The PDK used here is ASAP7 with modified .lib files: the timing, capacitance and power values were changed, while the .lef, .gds and wire RC files are unchanged. All results below are for the modified .lib, and differ from what the original PDK gives.

[src/rtl/ysyx_22040895_mdu.sv]
// Iterative radix-2 RV64M multiply/divide unit: one shift-add or restoring-subtract step per cycle.
// Signed operands are reduced to magnitudes on accept; the sign is reapplied in a single FIX cycle.
module ysyx_22040895_mdu #(
   parameter int XLEN = 64
) (
   input  logic            clk,
   input  logic            rst,
   input  logic            valid_i_mdu,
   output logic            ready_o_mdu,
   input  logic [2:0]      op_i_mdu,
   input  logic            word_i_mdu,
   input  logic [XLEN-1:0] opnum1_i_mdu,
   input  logic [XLEN-1:0] opnum2_i_mdu,
   input  logic            flush_i_mdu,
   output logic            valid_o_mdu,
   input  logic            ready_i_mdu,
   output logic [XLEN-1:0] result_o_mdu,
   output logic            busy_o_mdu
);
   localparam int HALF = XLEN / 2;
   localparam int CW   = $clog2(XLEN + 1);

   typedef enum logic [1:0] {IDLE, CALC, FIX, DONE} state_t;

   state_t            state_reg, state_next;
   logic [CW-1:0]     counter_reg;
   logic [2:0]        op_reg;
   logic              word_reg;
   logic [2*XLEN-1:0] acc_reg;
   logic [XLEN-1:0]   opb_reg;
   logic              neg_q_reg;
   logic              neg_r_reg;
   logic [XLEN-1:0]   result_reg;

   // Request decode and operand conditioning
   logic [2:0]      eff_op;
   logic            is_div, rem_op, s1_en, s2_en;
   logic            a_neg, b_neg, div_zero, div_ovf, fast_path, accept;
   logic [XLEN-1:0] a_ext, b_ext, a_abs, b_abs, min_val, fast_raw, fast_result;

   always_comb begin
      // Word forms of MULH/MULHSU/MULHU are not legal; they fall back to MULW.
      eff_op = (word_i_mdu && !op_i_mdu[2] && (op_i_mdu != 3'd0)) ? 3'd0 : op_i_mdu;
      is_div = eff_op[2];
      rem_op = eff_op[1];
      s1_en  = (eff_op != 3'd3) && (eff_op != 3'd5) && (eff_op != 3'd7);
      s2_en  = s1_en && (eff_op != 3'd2);
      if (word_i_mdu) begin
         a_ext = {{HALF{s1_en & opnum1_i_mdu[HALF-1]}}, opnum1_i_mdu[HALF-1:0]};
         b_ext = {{HALF{s2_en & opnum2_i_mdu[HALF-1]}}, opnum2_i_mdu[HALF-1:0]};
      end else begin
         a_ext = opnum1_i_mdu;
         b_ext = opnum2_i_mdu;
      end
      a_neg     = s1_en & a_ext[XLEN-1];
      b_neg     = s2_en & b_ext[XLEN-1];
      a_abs     = a_neg ? -a_ext : a_ext;
      b_abs     = b_neg ? -b_ext : b_ext;
      min_val   = word_i_mdu ? ({XLEN{1'b1}} << (HALF - 1)) : ({XLEN{1'b1}} << (XLEN - 1));
      div_zero  = is_div && (b_ext == '0);
      div_ovf   = is_div && s1_en && (a_ext == min_val) && (b_ext == '1);
      fast_path = div_zero | div_ovf;
      if (div_zero) fast_raw = rem_op ? a_ext : '1;
      else          fast_raw = rem_op ? '0 : a_ext;
      fast_result = word_i_mdu ? {{HALF{fast_raw[HALF-1]}}, fast_raw[HALF-1:0]} : fast_raw;
      accept      = valid_i_mdu && (state_reg == IDLE) && !flush_i_mdu;
   end

   // One iteration step; the accumulator is {hi, lo}
   logic [XLEN-1:0]   acc_hi, acc_lo;
   logic [XLEN:0]     mul_sum, div_shift, div_diff;
   logic              div_ge;
   logic [2*XLEN-1:0] mul_step, div_step;

   always_comb begin
      acc_hi    = acc_reg[2*XLEN-1:XLEN];
      acc_lo    = acc_reg[XLEN-1:0];
      mul_sum   = acc_reg[0] ? ({1'b0, acc_hi} + {1'b0, opb_reg}) : {1'b0, acc_hi};
      mul_step  = {mul_sum, acc_lo[XLEN-1:1]};
      div_shift = {acc_hi, acc_lo[XLEN-1]};
      div_ge    = div_shift >= {1'b0, opb_reg};
      div_diff  = div_shift - {1'b0, opb_reg};
      div_step  = {(div_ge ? div_diff[XLEN-1:0] : div_shift[XLEN-1:0]), acc_lo[XLEN-2:0], div_ge};
   end

   // Sign fix-up and result selection
   logic [2*XLEN-1:0] prod_raw, prod_fix;
   logic [XLEN-1:0]   quot_fix, rem_fix, fix_raw, fix_result;

   always_comb begin
      // A word multiply runs HALF steps, leaving the product HALF bits up.
      prod_raw = word_reg ? (acc_reg >> HALF) : acc_reg;
      prod_fix = neg_q_reg ? -prod_raw : prod_raw;
      quot_fix = neg_q_reg ? -acc_lo : acc_lo;
      rem_fix  = neg_r_reg ? -acc_hi : acc_hi;
      case (op_reg)
         3'd0:                fix_raw = prod_fix[XLEN-1:0];
         3'd1, 3'd2, 3'd3:    fix_raw = prod_fix[2*XLEN-1:XLEN];
         3'd4, 3'd5:          fix_raw = quot_fix;
         default:             fix_raw = rem_fix;
      endcase
      fix_result = word_reg ? {{HALF{fix_raw[HALF-1]}}, fix_raw[HALF-1:0]} : fix_raw;
   end

   always_comb begin
      state_next = state_reg;
      case (state_reg)
         IDLE:    if (accept) state_next = fast_path ? DONE : CALC;
         CALC:    if (counter_reg == CW'(1)) state_next = FIX;
         FIX:     state_next = DONE;
         DONE:    if (ready_i_mdu) state_next = IDLE;
         default: state_next = IDLE;
      endcase
      if (flush_i_mdu) state_next = IDLE;
   end

   always_ff @(posedge clk or posedge rst) begin
      if (rst) state_reg <= IDLE;
      else     state_reg <= state_next;
   end

   always_ff @(posedge clk or posedge rst) begin
      if (rst) begin
         counter_reg <= '0;
         op_reg      <= '0;
         word_reg    <= 1'b0;
         acc_reg     <= '0;
         opb_reg     <= '0;
         neg_q_reg   <= 1'b0;
         neg_r_reg   <= 1'b0;
         result_reg  <= '0;
      end else if (!flush_i_mdu) begin
         case (state_reg)
            IDLE: if (accept) begin
               op_reg      <= eff_op;
               word_reg    <= word_i_mdu;
               counter_reg <= word_i_mdu ? CW'(HALF) : CW'(XLEN);
               neg_q_reg   <= a_neg ^ b_neg;
               neg_r_reg   <= a_neg;
               if (is_div) begin
                  acc_reg <= {{XLEN{1'b0}}, (word_i_mdu ? {a_abs[HALF-1:0], {HALF{1'b0}}} : a_abs)};
                  opb_reg <= b_abs;
               end else begin
                  acc_reg <= {{XLEN{1'b0}}, (word_i_mdu ? {{HALF{1'b0}}, b_abs[HALF-1:0]} : b_abs)};
                  opb_reg <= a_abs;
               end
               if (fast_path) result_reg <= fast_result;
            end
            CALC: begin
               acc_reg     <= op_reg[2] ? div_step : mul_step;
               counter_reg <= counter_reg - CW'(1);
            end
            FIX:     result_reg <= fix_result;
            default: ;
         endcase
      end
   end

   assign ready_o_mdu  = (state_reg == IDLE);
   assign valid_o_mdu  = (state_reg == DONE);
   assign busy_o_mdu   = (state_reg != IDLE);
   assign result_o_mdu = result_reg;
endmodule
[config.mk]
export PLATFORM = asap7
export DESIGN_NAME = ysyx_22040895_mdu
export DESIGN_NICKNAME = d
export VERILOG_FILES = /design/src/rtl/ysyx_22040895_mdu.sv
export SDC_FILE = /design/constraint.sdc
export NUM_CORES = 2
export LEC_CHECK = 0
export BUFFER_PORTS_ARGS = -buffer_cell BUFx2_ASAP7_75t_R
export CAP_MARGIN = 10
export CORE_UTILIZATION = 64
export CORNER = TC
export DETAILED_ROUTE_END_ITERATION = 8
export PLACE_DENSITY = 0.88
export SYNTH_ARGS = -nofsm -noshare
export SYNTH_HDL_FRONTEND = slang
export SYNTH_SLANG_ARGS = --single-unit
export TC_NLDM_LIB_FILES = /design/modified/asap7sc7p5t_AO_RVT_TT_nldm_211120.lib /design/modified/asap7sc7p5t_INVBUF_RVT_TT_nldm_220122.lib /design/modified/asap7sc7p5t_OA_RVT_TT_nldm_211120.lib /design/modified/asap7sc7p5t_SIMPLE_RVT_TT_nldm_211120.lib /design/modified/asap7sc7p5t_SEQ_RVT_TT_nldm_220123.lib
[constraint.sdc]
# times in ps, capacitances in fF
create_clock -name clk -period 1110 [get_ports clk]
set_clock_uncertainty 10 [all_clocks]
set_input_delay 222 -clock clk [delete_from_list [all_inputs] [get_ports clk]]
set_output_delay 222 -clock clk [all_outputs]
set_load 1 [all_outputs]
[asap7_excerpts/config.mk]
# Some lines of asap7/config.mk
# A value set with ?= is a default, which the design's own settings replace.
export DONT_USE_CELLS          = *x1p*_ASAP7* *xp*_ASAP7*
export DONT_USE_CELLS          += SDF* ICG*
export MIN_ROUTING_LAYER       ?= M2
export MIN_CLK_ROUTING_LAYER   ?= M4
export MAX_ROUTING_LAYER       ?= M7
[asap7_excerpts/tech.lef]
# Some lines of asap7/lef/asap7_tech_1x_201209.lef
LAYER M2
  TYPE ROUTING ;
  DIRECTION HORIZONTAL ;
  WIDTH 0.018 ;
  PITCH 0.045 0.036 ;
END M2
LAYER M3
  TYPE ROUTING ;
  DIRECTION VERTICAL ;
  PITCH 0.036 ;
  WIDTH 0.018 ;
END M3
LAYER M4
  TYPE ROUTING ;
  DIRECTION HORIZONTAL ;
  PITCH 0.048 ;
  WIDTH 0.024 ;
END M4
LAYER M5
  TYPE ROUTING ;
  DIRECTION VERTICAL ;
  PITCH 0.048 ;
  WIDTH 0.024 ;
END M5
LAYER M6
  TYPE ROUTING ;
  DIRECTION HORIZONTAL ;
  PITCH 0.064 ;
  WIDTH 0.032 ;
END M6
LAYER M7
  TYPE ROUTING ;
  DIRECTION VERTICAL ;
  PITCH 0.064 ;
  WIDTH 0.032 ;
  TYPE ROUTING ;
  DIRECTION VERTICAL ;
END M7
# Some lines of asap7/lef/asap7sc7p5t_28_R_1x_220121a.lef
SITE asap7sc7p5t
  CLASS CORE ;
  SIZE 0.054 BY 0.270 ;
END asap7sc7p5t
[asap7_excerpts/setRC.tcl]
# Some lines of asap7/setRC.tcl
# Resistance in kohm and capacitance in fF, per um of wire. Final timing uses extracted values instead.
set_layer_rc -layer M2 -resistance 4.62311E-02 -capacitance 1.84542E-01
set_layer_rc -layer M3 -resistance 3.63251E-02 -capacitance 1.53955E-01
set_layer_rc -layer M4 -resistance 2.03083E-02 -capacitance 1.89434E-01
set_layer_rc -layer M5 -resistance 1.93005E-02 -capacitance 1.71593E-01
set_layer_rc -layer M6 -resistance 1.18619E-02 -capacitance 1.76146E-01
set_layer_rc -layer M7 -resistance 1.25311E-02 -capacitance 1.47030E-01
set_wire_rc -signal -resistance 3.23151E-02 -capacitance 1.73323E-01
set_wire_rc -clock -resistance 5.13971E-02 -capacitance 1.44549E-01
[asap7_excerpts/modified/cells.lib]
/* modified .lib: these are not the original PDK's values */
/* An excerpt, not the whole library; the values are the modified ones that the flow read. Cells:
   for some kinds of gate, the type with the most instances after synthesis. Some cells of the worst
   setup path after layout are included. Delay tables are given for some arcs of that path, cut to
   the rows and columns near its slews and loads. Where several tables fit an arc's edges, the
   slowest sets its delay; tables that set no delay on this path are left out. The other tables are
   samples, cut to their first index points. Units and nominal conditions, the same in each file,
   are given once. Other cells, attributes and tables are omitted. */
/* /design/modified/asap7sc7p5t_AO_RVT_TT_nldm_211120.lib (modified) */
library (asap7sc7p5t_AO_RVT_TT_nldm_211120) {
  delay_model : table_lookup;
  capacitive_load_unit (1,ff);
  leakage_power_unit : "1pW";
  time_unit : "1ps";
  voltage_unit : "1V";
  input_threshold_pct_fall : 50;
  input_threshold_pct_rise : 50;
  nom_voltage : 0.7;
  output_threshold_pct_fall : 50;
  output_threshold_pct_rise : 50;
  slew_lower_threshold_pct_fall : 10;
  slew_lower_threshold_pct_rise : 10;
  slew_upper_threshold_pct_fall : 90;
  slew_upper_threshold_pct_rise : 90;
  lu_table_template (delay_template_7x7_x1) {
    variable_1 : input_net_transition;
    variable_2 : total_output_net_capacitance;
  }
  power_lut_template (power_template_7x7_x1) {
    variable_1 : input_transition_time;
    variable_2 : total_output_net_capacitance;
  }
  cell (AO21x1_ASAP7_75t_R) {
    area : 0.08748;
    leakage_power () {
      value : 77.6531;
    }
    pin (Y) {
      direction : output;
      function : "(A1 * A2) + (B)";
      internal_power () {
        related_pin : "B";
        when : "(!A1 * !A2)";
        rise_power (power_template_7x7_x1) {
          index_1 ("5, 10, 20");
          index_2 ("0.72, 1.44, 2.88");
          values ( \
            "0.175865, 0.182919, 0.188694", \
            "0.168627, 0.175282, 0.18127", \
            "0.161535, 0.167144, 0.174699" \
          );
        }
      }
    }
    pin (A1) {
      direction : input;
      capacitance : 0.528224;
      rise_capacitance : 0.528224;
      fall_capacitance : 0.520105;
    }
    pin (A2) {
      direction : input;
      capacitance : 0.541519;
      rise_capacitance : 0.541519;
      fall_capacitance : 0.541129;
    }
    pin (B) {
      direction : input;
      capacitance : 0.5422;
      rise_capacitance : 0.536284;
      fall_capacitance : 0.5422;
    }
  }
  cell (AOI21x1_ASAP7_75t_R) {
    area : 0.11664;
    pin (Y) {
      direction : output;
      function : "(!A1 * !B) + (!A2 * !B)";
      timing () {
        related_pin : "B";
        timing_sense : negative_unate;
        timing_type : combinational;
        when : "(A1 * !A2)";
        cell_rise (delay_template_7x7_x1) {
          index_1 ("40, 80");
          index_2 ("5.76, 11.52");
          values ( \
            "46.4862, 71.3982", \
            "60.644, 86.8312" \
          );
        }
      }
    }
    pin (A1) {
      direction : input;
      capacitance : 1.05689;
      rise_capacitance : 1.04389;
      fall_capacitance : 1.05689;
    }
    pin (A2) {
      direction : input;
      capacitance : 0.915125;
      rise_capacitance : 0.915125;
      fall_capacitance : 0.914342;
    }
    pin (B) {
      direction : input;
      capacitance : 1.07765;
      rise_capacitance : 1.07765;
      fall_capacitance : 1.07578;
    }
  }
}
/* /design/modified/asap7sc7p5t_INVBUF_RVT_TT_nldm_220122.lib (modified) */
library (asap7sc7p5t_INVBUF_RVT_TT_nldm_211120) {
  lu_table_template (delay_template_7x7_x1) {
    variable_1 : input_net_transition;
    variable_2 : total_output_net_capacitance;
  }
  cell (BUFx2_ASAP7_75t_R) {
    area : 0.0729;
    leakage_power () {
      value : 129.605;
    }
    pin (Y) {
      direction : output;
      function : "A";
    }
    pin (A) {
      direction : input;
      capacitance : 0.539622;
      rise_capacitance : 0.539622;
      fall_capacitance : 0.539572;
    }
  }
  cell (BUFx3_ASAP7_75t_R) {
    area : 0.08748;
    pin (Y) {
      direction : output;
      function : "A";
      timing () {
        related_pin : "A";
        timing_sense : positive_unate;
        timing_type : combinational;
        cell_rise (delay_template_7x7_x1) {
          index_1 ("160, 320");
          index_2 ("23.04, 46.08");
          values ( \
            "72.6131, 103.187", \
            "85.4655, 115.86" \
          );
        }
      }
    }
    pin (A) {
      direction : input;
      capacitance : 0.635886;
      rise_capacitance : 0.635886;
      fall_capacitance : 0.635862;
    }
  }
  cell (INVx1_ASAP7_75t_R) {
    area : 0.04374;
    leakage_power () {
      value : 40.927;
    }
    pin (Y) {
      direction : output;
      function : "!A";
    }
    pin (A) {
      direction : input;
      capacitance : 0.681921;
      rise_capacitance : 0.681921;
      fall_capacitance : 0.681612;
    }
  }
  cell (INVx3_ASAP7_75t_R) {
    area : 0.0729;
    pin (Y) {
      direction : output;
      function : "!A";
      timing () {
        related_pin : "A";
        timing_sense : negative_unate;
        timing_type : combinational;
        cell_rise (delay_template_7x7_x1) {
          index_1 ("40, 80, 160, 320");
          index_2 ("46.08, 92.16");
          values ( \
            "68.4585, 121.905", \
            "81.9418, 135.165", \
            "108.882, 162.373", \
            "149.903, 215.527" \
          );
        }
      }
    }
    pin (A) {
      direction : input;
      capacitance : 1.94355;
      rise_capacitance : 1.94231;
      fall_capacitance : 1.94355;
    }
  }
}
/* /design/modified/asap7sc7p5t_OA_RVT_TT_nldm_211120.lib (modified) */
library (asap7sc7p5t_OA_RVT_TT_nldm_211120) {
  lu_table_template (delay_template_7x7_x1) {
    variable_1 : input_net_transition;
    variable_2 : total_output_net_capacitance;
  }
  cell (OA211x2_ASAP7_75t_R) {
    area : 0.11664;
    pin (Y) {
      direction : output;
      function : "(A1 * B * C) + (A2 * B * C)";
      timing () {
        related_pin : "C";
        timing_sense : positive_unate;
        timing_type : combinational;
        when : "(A1 * !A2 * B)";
        cell_rise (delay_template_7x7_x1) {
          index_1 ("5, 10, 20, 40");
          index_2 ("1.44, 2.88");
          values ( \
            "23.1571, 26.68", \
            "24.0536, 27.584", \
            "25.6346, 29.1575", \
            "28.3902, 31.9263" \
          );
        }
      }
    }
    pin (A1) {
      direction : input;
      capacitance : 0.483211;
      rise_capacitance : 0.478292;
      fall_capacitance : 0.483211;
    }
    pin (A2) {
      direction : input;
      capacitance : 0.511739;
      rise_capacitance : 0.511484;
      fall_capacitance : 0.511739;
    }
    pin (B) {
      direction : input;
      capacitance : 0.389874;
      rise_capacitance : 0.389874;
      fall_capacitance : 0.383674;
    }
    pin (C) {
      direction : input;
      capacitance : 0.400409;
      rise_capacitance : 0.400409;
      fall_capacitance : 0.391897;
    }
  }
  cell (OA21x2_ASAP7_75t_R) {
    area : 0.10206;
    leakage_power () {
      value : 131.588;
    }
    pin (Y) {
      direction : output;
      function : "(A1 * B) + (A2 * B)";
    }
    pin (A1) {
      direction : input;
      capacitance : 0.549137;
      rise_capacitance : 0.541674;
      fall_capacitance : 0.549137;
    }
    pin (A2) {
      direction : input;
      capacitance : 0.579042;
      rise_capacitance : 0.578085;
      fall_capacitance : 0.579042;
    }
    pin (B) {
      direction : input;
      capacitance : 0.566927;
      rise_capacitance : 0.566927;
      fall_capacitance : 0.55946;
    }
  }
}
/* /design/modified/asap7sc7p5t_SIMPLE_RVT_TT_nldm_211120.lib (modified) */
library (asap7sc7p5t_SIMPLE_RVT_TT_nldm_211120) {
  lu_table_template (delay_template_7x7_x1) {
    variable_1 : input_net_transition;
    variable_2 : total_output_net_capacitance;
  }
  power_lut_template (power_template_7x7_x1) {
    variable_1 : input_transition_time;
    variable_2 : total_output_net_capacitance;
  }
  cell (AND2x2_ASAP7_75t_R) {
    area : 0.08748;
    leakage_power () {
      value : 77.8887;
    }
    pin (Y) {
      direction : output;
      function : "(A * B)";
    }
    pin (A) {
      direction : input;
      capacitance : 0.483326;
      rise_capacitance : 0.483326;
      fall_capacitance : 0.470103;
    }
    pin (B) {
      direction : input;
      capacitance : 0.526322;
      rise_capacitance : 0.526025;
      fall_capacitance : 0.526322;
    }
  }
  cell (AND4x1_ASAP7_75t_R) {
    area : 0.10206;
    pin (Y) {
      direction : output;
      function : "(A * B * C * D)";
      timing () {
        related_pin : "D";
        timing_sense : positive_unate;
        timing_type : combinational;
        cell_rise (delay_template_7x7_x1) {
          index_1 ("40, 80");
          index_2 ("1.44, 2.88");
          values ( \
            "31.8687, 37.6093", \
            "35.1402, 41.0132" \
          );
        }
      }
    }
    pin (A) {
      direction : input;
      capacitance : 0.59462;
      rise_capacitance : 0.593463;
      fall_capacitance : 0.59462;
    }
    pin (B) {
      direction : input;
      capacitance : 0.552521;
      rise_capacitance : 0.552521;
      fall_capacitance : 0.541169;
    }
    pin (C) {
      direction : input;
      capacitance : 0.549304;
      rise_capacitance : 0.549304;
      fall_capacitance : 0.53609;
    }
    pin (D) {
      direction : input;
      capacitance : 0.567779;
      rise_capacitance : 0.567779;
      fall_capacitance : 0.554802;
    }
  }
  cell (MAJx2_ASAP7_75t_R) {
    area : 0.13122;
    leakage_power () {
      value : 100.287;
    }
    pin (Y) {
      direction : output;
      function : "(A * B) + (A * C) + (B * C)";
      timing () {
        related_pin : "A";
        timing_sense : positive_unate;
        timing_type : combinational;
        cell_rise (delay_template_7x7_x1) {
          index_1 ("5, 10, 20");
          index_2 ("1.44, 2.88, 5.76");
          values ( \
            "17.4452, 20.5408, 25.7969", \
            "18.6327, 21.7222, 26.978", \
            "21.2367, 24.3141, 29.5693" \
          );
        }
      }
    }
    pin (A) {
      direction : input;
      capacitance : 0.770927;
      rise_capacitance : 0.770458;
      fall_capacitance : 0.770927;
    }
    pin (B) {
      direction : input;
      capacitance : 1.45475;
      rise_capacitance : 1.44321;
      fall_capacitance : 1.45475;
    }
    pin (C) {
      direction : input;
      capacitance : 1.23712;
      rise_capacitance : 1.23712;
      fall_capacitance : 1.23605;
    }
  }
  cell (NAND2x1_ASAP7_75t_R) {
    area : 0.08748;
    leakage_power () {
      value : 93.0602;
    }
    pin (Y) {
      direction : output;
      function : "(!A) + (!B)";
      timing () {
        related_pin : "A";
        timing_sense : negative_unate;
        timing_type : combinational;
        cell_rise (delay_template_7x7_x1) {
          index_1 ("5, 10, 20");
          index_2 ("0.72, 1.44, 2.88");
          values ( \
            "7.67905, 9.87256, 14.1509", \
            "8.94845, 11.214, 15.478", \
            "11.6555, 13.8783, 18.1952" \
          );
        }
      }
    }
    pin (A) {
      direction : input;
      capacitance : 1.02979;
      rise_capacitance : 1.02979;
      fall_capacitance : 0.99213;
    }
    pin (B) {
      direction : input;
      capacitance : 1.02994;
      rise_capacitance : 1.0284;
      fall_capacitance : 1.02994;
    }
  }
  cell (NOR2x1_ASAP7_75t_R) {
    area : 0.08748;
    leakage_power () {
      value : 44.3139;
    }
    pin (Y) {
      direction : output;
      function : "(!A * !B)";
      timing () {
        related_pin : "A";
        timing_sense : negative_unate;
        timing_type : combinational;
        cell_rise (delay_template_7x7_x1) {
          index_1 ("5, 10, 20");
          index_2 ("0.72, 1.44");
          values ( \
            "8.83134, 11.501", \
            "10.2621, 12.9529", \
            "12.5337, 15.5278" \
          );
        }
      }
    }
    pin (A) {
      direction : input;
      capacitance : 1.36185;
      rise_capacitance : 1.31069;
      fall_capacitance : 1.36185;
    }
    pin (B) {
      direction : input;
      capacitance : 1.38336;
      rise_capacitance : 1.38336;
      fall_capacitance : 1.38001;
    }
  }
  cell (OR2x2_ASAP7_75t_R) {
    area : 0.08748;
    leakage_power () {
      value : 142.677;
    }
    pin (Y) {
      direction : output;
      function : "(A) + (B)";
      timing () {
        related_pin : "B";
        timing_sense : positive_unate;
        timing_type : combinational;
        cell_rise (delay_template_7x7_x1) {
          index_1 ("40, 80, 160, 320");
          index_2 ("11.52, 23.04, 46.08");
          values ( \
            "64.0433, 93.5277, 152.426", \
            "74.1834, 103.697, 162.637", \
            "88.0867, 117.66, 176.827", \
            "107.217, 136.495, 195.327" \
          );
        }
      }
    }
    pin (A) {
      direction : input;
      capacitance : 0.668866;
      rise_capacitance : 0.654005;
      fall_capacitance : 0.668866;
    }
    pin (B) {
      direction : input;
      capacitance : 0.687408;
      rise_capacitance : 0.687408;
      fall_capacitance : 0.685818;
    }
  }
  cell (TIEHIx1_ASAP7_75t_R) {
    area : 0.04374;
    leakage_power () {
      value : 0.63132;
    }
    pin (H) {
      direction : output;
      function : "1";
    }
  }
  cell (XNOR2x2_ASAP7_75t_R) {
    area : 0.16038;
    leakage_power () {
      value : 127.73;
    }
    pin (Y) {
      direction : output;
      function : "(A * B) + (!A * !B)";
      internal_power () {
        related_pin : "B";
        when : "!A";
        rise_power (power_template_7x7_x1) {
          index_1 ("5, 10, 20");
          index_2 ("1.44, 2.88");
          values ( \
            "0.724743, 0.736343", \
            "0.718883, 0.730003", \
            "0.710255, 0.721374" \
          );
        }
      }
    }
    pin (A) {
      direction : input;
      capacitance : 1.19637;
      rise_capacitance : 1.19112;
      fall_capacitance : 1.19637;
    }
    pin (B) {
      direction : input;
      capacitance : 1.15663;
      rise_capacitance : 1.15663;
      fall_capacitance : 1.028;
    }
  }
  cell (XOR2x2_ASAP7_75t_R) {
    area : 0.16038;
    pin (Y) {
      direction : output;
      function : "(A * !B) + (!A * B)";
      timing () {
        related_pin : "B";
        timing_sense : positive_unate;
        timing_type : combinational;
        when : "!A";
        cell_rise (delay_template_7x7_x1) {
          index_1 ("20, 40, 80");
          index_2 ("1.44, 2.88, 5.76");
          values ( \
            "19.033, 21.768, 26.4352", \
            "21.9131, 24.6771, 29.3837", \
            "26.4383, 29.2774, 34.0719" \
          );
        }
      }
    }
    pin (A) {
      direction : input;
      capacitance : 1.13263;
      rise_capacitance : 1.03215;
      fall_capacitance : 1.13263;
    }
    pin (B) {
      direction : input;
      capacitance : 1.1956;
      rise_capacitance : 1.1956;
      fall_capacitance : 1.18613;
    }
  }
}
/* /design/modified/asap7sc7p5t_SEQ_RVT_TT_nldm_220123.lib (modified) */
library (asap7sc7p5t_SEQ_RVT_TT_nldm_220123) {
  lu_table_template (delay_template_7x7) {
    variable_1 : input_net_transition;
    variable_2 : total_output_net_capacitance;
  }
  power_lut_template (passive_power_template_7x1) {
    variable_1 : input_transition_time;
  }
  cell (DFFASRHQNx1_ASAP7_75t_R) {
    area : 0.37908;
    leakage_power () {
      value : 271.242;
    }
    pin (QN) {
      direction : output;
      function : "IQN";
      timing () {
        related_pin : "CLK";
        timing_sense : non_unate;
        timing_type : rising_edge;
        cell_fall (delay_template_7x7) {
          index_1 ("10, 20, 40");
          index_2 ("11.52, 23.04");
          values ( \
            "73.8357, 101.365", \
            "76.2249, 103.754", \
            "80.2627, 107.771" \
          );
        }
      }
    }
    pin (CLK) {
      direction : input;
      capacitance : 0.560108;
      rise_capacitance : 0.560108;
      fall_capacitance : 0.557926;
      internal_power () {
        when : "(!D * !RESETN * !SETN * !QN)";
        rise_power (passive_power_template_7x1) {
          index_1 ("5, 10");
          values ( \
            "0.467274, 0.462189" \
          );
        }
      }
    }
    pin (D) {
      direction : input;
      capacitance : 0.679632;
      rise_capacitance : 0.679632;
      fall_capacitance : 0.676094;
    }
    pin (RESETN) {
      direction : input;
      capacitance : 0.895146;
      rise_capacitance : 0.895146;
      fall_capacitance : 0.892162;
    }
    pin (SETN) {
      direction : input;
      capacitance : 1.30613;
      rise_capacitance : 1.30346;
      fall_capacitance : 1.30613;
    }
    ff (IQN,IQNN) {
      clear : "!SETN";
      clocked_on : "CLK";
      next_state : "!D";
      preset : "!RESETN";
    }
  }
}
(results with the modified .lib)
==> Yosys cells after proc, flatten, opt, wreduce, memory -nomap -nowiden <==
Cells that the tools add are included.
{ "op_classes": {"mux": 37, "order_cmp": 1, "bitwise": 7, "n_eq_ne": 20, "n_reduce_logical": 26, "add_sub_neg": 8} }
{ "op_table": {"columns": ["op", "count"], "rows": [
  ["$mux 64", 18],
  ["$mux 128", 4],
  ["$neg 64->64", 4],
  ["$pmux 128 s2", 1],
  ["$pmux 64 s3", 1],
  ["$neg 128->128", 1],
  ["$pmux 64 s2", 1],
  ["$add 64x64->65", 1],
  ["$ge 65x64->1", 1],
  ["$mux 65", 1],
  ["$eq 64x64->1", 1],
  ["$eq 64x64->1 const B", 1],
  ["$logic_not 64->1", 1],
  ["$sub 64x64->64", 1],
  ["$mux 63", 1],
  ["$mux 7", 2],
  ["$pmux 7 s2", 1],
  ["$logic_and 1x1->1", 11],
  ["$mux 2", 5],
  ["$ne 3x2->1 const B", 3],
  ["$ne 3x3->1 const B", 3],
  ["$reduce_and 3->1", 3],
  ["$pmux 2 s4", 1],
  ["$eq 7x1->1 const B", 1],
  ["21 further kinds", 31]
]} }
{ "word_totals": {"output_inout_bits": 67, "input_bits": 137, "wordCells": 108, "regBits": 271} }

==> Longest topological paths before layout <==
{ "logic_depth": {"word_depth": 17, "depth_mapped": 16, "depth_no_buf": 14} }

==> Least setup slack after synthesis <==
OpenSTA, ideal clock, no wires.
{ "synth_timing": {"path_kind": "input-to-reg", "startpoint": "input opnum1_i_mdu[4]", "endpoint": "register acc_reg[62]", "stages": 13, "slack_ps": 317.5, "t_required_ps": 1083.1, "setup_time_ps": 16.9, "n_path_buf": 1, "t_arrival_ps": 765.6, "path_cell_list": "OR5x1 > OR5x1 > OR5x1 > BUFx3 > OR5x1 > OR4x1 > OA21x2 > AO21x1 > AO21x1 > XOR2x2 > AO21x1 > AO21x1 > AO221x1"} }
{ "synth_via": {"elab_chain_len": 7} }
{ "synth_lines": {"columns": ["item", "line", "rtl"], "rows": [
  ["start: declaration", "12", "input logic [XLEN-1:0] opnum1_i_mdu,"],
  ["$mux 64", "48", "if (word_i_mdu) begin"],
  ["$neg 64->64", "57", "a_abs = a_neg ? -a_ext : a_ext;"],
  ["$mux 64", "57", null],
  ["$mux 64", "141", "acc_reg <= {{XLEN{1'b0}}, (word_i_mdu ? {a_abs[HALF-1:0], {HALF{1'b0}}} : a_abs)};"],
  ["$mux 64", "140", "if (is_div) begin"],
  ["$mux 128", "134", "IDLE: if (accept) begin"],
  ["$pmux 128 s2", "133", "case (state_reg)"],
  ["end signal: assignment", "141", null],
  ["end signal: assignment", "144", "acc_reg <= {{XLEN{1'b0}}, (word_i_mdu ? {{HALF{1'b0}}, b_abs[HALF-1:0]} : b_abs)};"],
  ["end signal: assignment", "150", "acc_reg <= op_reg[2] ? div_step : mul_step;"],
  ["end: declaration", "29", "logic [2*XLEN-1:0] acc_reg;"]
]} }
Every way passes these cells. The select of a mux whose other input is x is not followed.
A chain may end at the register's enable or synchronous reset.

==> Worst setup path after layout <==
{ "layout_timing": {"startpoint": "register word_reg", "endpoint": "register result_reg[59], in the netlist result_o_mdu[59]"} }
{ "layout_via": {"elab_chain_len": 6} }
{ "layout_lines": {"columns": ["item", "line", "rtl"], "rows": [
  ["start: declaration", "28", "logic word_reg;"],
  ["start signal: assignment", "136", "word_reg <= word_i_mdu;"],
  ["$mux 128", "92", "prod_raw = word_reg ? (acc_reg >> HALF) : acc_reg;"],
  ["$neg 128->128", "93", "prod_fix = neg_q_reg ? -prod_raw : prod_raw;"],
  ["$mux 128", "93", null],
  ["$pmux 64 s3", "96", "case (op_reg)"],
  ["$mux 64 *", "102", "fix_result = word_reg ? {{HALF{fix_raw[HALF-1]}}, fix_raw[HALF-1:0]} : fix_raw;"],
  ["$pmux 64 s2 *", "133", null],
  ["end signal: assignment", "147", "if (fast_path) result_reg <= fast_result;"],
  ["end signal: assignment", "153", "FIX: result_reg <= fix_result;"],
  ["end: declaration", "33", "logic [XLEN-1:0] result_reg;"]
]} }
Every way passes the cells marked *; elsewhere a longest branch is shown, timed or not.

==> The excerpt's cells in the synthesized netlist <==
{ "synth_cell_usage": {"columns": ["lib_cell", "count", "total_area_um2"], "rows": [
  ["AO21x1", 819, 71.646],
  ["AND2x2", 592, 51.788],
  ["XNOR2x2", 501, 80.350],
  ["BUFx2", 494, 36.013],
  ["INVx1", 328, 14.347],
  ["OA21x2", 323, 32.965],
  ["NAND2x1", 291, 25.457],
  ["DFFASRHQNx1", 271, 102.731],
  ["OA211x2", 231, 26.944],
  ["XOR2x2", 187, 29.991],
  ["OR2x2", 157, 13.734],
  ["AND4x1", 154, 15.717],
  ["NOR2x1", 115, 10.060],
  ["MAJx2", 89, 11.679],
  ["AOI21x1", 83, 9.681],
  ["BUFx3", 3, 0.262],
  ["TIEHIx1", 1, 0.044],
  ["types not in the excerpt (25)", 1011, 119.629],
  ["total", 5650, 653.038]
]} }

==> Worst setup path after layout, arc by arc <==
Extracted parasitics: loads include the wires, and delays are computed at the effective capacitance, not at the whole load.
{ "layout_path_start": {"path_kind": "reg-to-reg", "launch_clock_arrival_ps": 96.0} }
{ "layout_arcs": {"columns": ["lib_cell", "pins", "edges", "input_wire_delay_ps", "in_slew_ps", "fanout", "load_fF", "cell_delay_ps", "t_out_ps"], "rows": [
  ["DFFASRHQNx1", "CLK -> QN", "rise -> fall", 0.0, 16.6, 26, 20.65, 92.0, 188.0],
  ["INVx3", "A -> Y", "fall -> rise", 6.6, 121.1, 98, 71.39, 93.5, 288.0],
  ["BUFx3", "A -> Y", "rise -> rise", 61.1, 285.9, 44, 31.05, 87.6, 436.7],
  ["AO21x1", "A1 -> Y", "rise -> rise", 9.2, 109.6, 5, 4.02, 49.5, 495.4],
  ["AND4x1", "D -> Y", "rise -> rise", 0.3, 46.4, 3, 2.12, 35.0, 530.7],
  ["AND3x1", "B -> Y", "rise -> rise", 0.2, 22.6, 3, 2.24, 27.9, 558.8],
  ["AND3x1", "C -> Y", "rise -> rise", 0.2, 21.6, 1, 0.66, 21.3, 580.3],
  ["AO21x1", "A1 -> Y", "rise -> rise", 0.0, 10.5, 2, 2.25, 27.7, 608.0],
  ["XOR2x2", "B -> Y", "rise -> rise", 0.1, 28.8, 1, 1.23, 19.9, 628.0],
  ["AOI211x1", "A1 -> Y", "rise -> fall", 0.2, 8.7, 2, 4.29, 39.8, 667.9],
  ["AOI21x1", "B -> Y", "fall -> rise", 1.1, 73.4, 12, 10.86, 80.5, 749.5],
  ["OR2x2", "B -> Y", "rise -> rise", 0.6, 125.8, 17, 13.47, 85.1, 835.2],
  ["AO21x1", "B -> Y", "rise -> rise", 4.9, 89.0, 1, 0.68, 32.3, 872.5],
  ["OA211x2", "C -> Y", "rise -> rise", 0.1, 14.1, 1, 0.76, 23.0, 895.6]
]} }
{ "layout_capture": {"t_arrival_ps": 895.6, "t_required_ps": 1180.2, "slack_ps": 284.5} }

(results with the modified .lib)
==> out/qor.csv <==
stage;metric;value;unit
placed_design;io_buffers;203;
synthesis;synth_seq_area_share;0.1573;
run_status;outcome;completed;
grt;grt_pass1_vias;49120;
synthesis;register_bit_total_from_synthesis;271;
clocking;clock_tree_from_tritoncts;done;
synthesis;synth-warning-count;1;
hold_path;timing.hold.worst.class;reg2reg;
detailed_routing;routed_via_density;10.15;
worst_setup_path;critPathBufInv;2;
detailed_routing;drt_first_iter_violations;2533;
layout;antennaDiodeCount;0;
placed_design;dpl.hpwl;17.97;mm
clocking;cts_inserted_buffers;19;
hold_path;hold-path-endpoint;result_o_mdu[31];
grt;grt_remaining_overflow;0;
layout;mostFrequentLayoutCell;AO21x1;
detailed_routing;detailroute.via_count;60870;
hold_path;hold_path_depth;1;
grt;grt_start_max_net_pins;131;
hold_path;holdCritStartpoint;result_o_mdu[31];
placed_design;dpl.cell_count;5962;
timing;final_hold_viol_count;0;
timing;fin_tns_setup;0;ps
detailed_routing;antenna_violating_nets_post_route;0;
synthesis;syn-instance-count;5650;
pwr;total_power;5.757;mW
layout;layoutNonFillerInstCount;5995;
worst_setup_path;crit_chain;INVx3 -> BUFx3 -> AO21x1 -> AND4x1 -> AND3x1 -> AND3x1 -> AO21x1 -> XOR2x2 -> AOI211x1 -> AOI21x1 -> OR2x2 -> AO21x1 -> OA211x2;
worst_setup_path;critical_path_arrival;896;ps
synthesis;post_synthesis_instance_area;653.0;µm²
worst_setup_path;setup.worst_path.start;word_reg;
clocking;cts.htree.levels;1;
detailed_routing;firstDrtPassIters;8;
grt;globalRouteTotalUtil;0.2239;
worst_setup_path;timing.critical_path.to_type;flip-flop;
floorplan;horiz_die_dim;33.94;µm
clocking;ctsResizeCount;0;
floorplan;placement_rows;118;
floorplan;design.die.area;0.001152;mm²
detailed_routing;drc_errors;0;
timing;grt_setup_unrepaired;no;
clocking;clock_sinks;271;
timing;maximum_frequency_from_static_timing_analysis;1.211;GHz
clocking;hold_buffers;0;
layout;nNetsFinal;5826;
layout;final_layout_size_suffix_gt1_frac;0.4310;
pwr;power.density;8670;mW/mm²
clocking;number_of_setup_buffers_added_after_cts;0;
synthesis;syn-mean-instance-area;0.1156;µm²
timing;setup_violations;0;
worst_setup_path;path_common_cell;AO21x1;
layout;most-common-layout-cells;AO21x1 (818), AND2x2 (592), XNOR2x2 (501);
timing;final.period_utilization;0.7437;
worst_setup_path;critical_path_required;1180;ps
worst_setup_path;worst-path-max-fanout;98;
synthesis;synthArstFlopShare;1.000;
layout;number_of_flip_flops_in_the_largest_register;128;
floorplan;chipHeight;33.94;µm
pwr;power.leakage;371.0;nW
floorplan;core-area;0.001017;mm²
clocking;clock-root-buffer;BUFx8;
timing;report.final.slew_viol_count;0;
timing;period_minus_slack;825.5;ps
timing;slew_headroom;0.03386;
worst_setup_path;reg2reg_setup_slack;285;ps
worst_setup_path;criticalPathCategory;reg2reg;
synthesis;netlist-cell-type-count;42;
detailed_routing;wl_per_cell;3.804;µm
worst_setup_path;regToRegEndpoint;result_o_mdu[59];
worst_setup_path;crit_family;compound AO/OA/AOI/OAI gates;
floorplan;starting_density_of_the_core;0.6423;
placed_design;globalplace.congestion;0.7622;
worst_setup_path;max_stage_delay;93;ps
layout;layout-area-overhead-vs-synth;1.674;%
run;timing.max_cap.violations;0;
worst_setup_path;critical_path.startpoint_type;flip-flop;
clocking;cts-root-to-sink-buffers;3;
clocking;clk_pin_slew;19;ps
timing;max_slew.worst_pin.slew;309.2;ps
floorplan;io-pin-count;204;
clocking;clock_latency_late_sink;100;ps
worst_setup_path;rr_worst_depth;13;
grt;grt_first_pass_wirelength;31.48;mm
pwr;vdd_ir_drop_max;5.343;mV
synthesis;synthFlopType;DFFASRHQNx1;
worst_setup_path;cell_at_the_slowest_stage_of_the_critical_path;INVx3;
detailed_routing;wl;22.81;mm
worst_setup_path;reg2reg_from;word_reg;
-- cell usage after synthesis, drive strengths merged, types with 137 or more instances --
master | count | share of area
AO221 | 153 | 0.034
AND2 | 592 | 0.079
OR2 | 157 | 0.021
OR3 | 137 | 0.018
DFFASRHQN | 271 | 0.16
OA211 | 231 | 0.041
AO21 | 819 | 0.11
AND3 | 273 | 0.037
BUF | 497 | 0.056
XNOR2 | 501 | 0.12
XOR2 | 187 | 0.046
AND4 | 154 | 0.024
OA21 | 323 | 0.050
INV | 329 | 0.022
NAND2 | 291 | 0.039
-- cell families after synthesis --
logic type,synth area share
AO/OA/AOI/OAI,0.3193
AND/OR/NAND/NOR,0.2583
buffers and inverters,0.07761
XOR/XNOR,0.1690
flip-flops,0.1573
adder cells (fa/ha/maj),0.01851
other,0.00006698
-- how the worst max path moves through the flow --
stage	endpoint	slack, ps	depth (start not counted)
global route	result_o_mdu[56]	286	12
finish	result_o_mdu[59]	285	13
CTS	result_o_mdu[42]	321	12
global placement	result_o_mdu[60]	232	12
floorplan	acc_reg[0]	67	1
detailed placement	result_o_mdu[42]	222	12
-- per-layer routing --
layer	vias to the layer above	GRT usage	wire length (µm)
M1	19920	-	-
M2	31020	0.4627	5626
M3	8492	0.4126	9925
M4	1294	0.1448	5494
M5	131	0.08809	1631
M6	4	0	109
M7	-	0.001545	18
-- area by class of cell --
| cell class | instances | area [µm²] |
|---|---|---|
| clock buffer | 26 | 6.590 |
| clock inverter | 7 | 1.137 |
| fill | 5273 | 352.8 |
| inverter | 329 | 14.51 |
| multi-input combinational | 4552 | 499.6 |
| sequential | 271 | 102.7 |
| tap | 296 | 8.631 |
| tie | 271 | 11.85 |
| timing repair buffer | 243 | 18.92 |
-- stage by stage --
step	setup slack (ps)	instance area, µm²	util	hold slack (ps)
floorplan	66.76	664.8	-	29.93
global placement	231.8	656.2	0.6454	31.51
detailed placement	222.0	656.2	0.6454	32.03
CTS	321.5	664.0	0.6530	31.64
global route	286.0	664.0	0.6530	32.49
finish	284.5	664.0	0.6530	32.16
-- where the power goes --
part	switching (mW)	internal (mW)
sequential	0.399	0.730
clock	0.136	0.174
combinational	1.62	2.69
No activity file was read; power rests on OpenSTA's default activity.
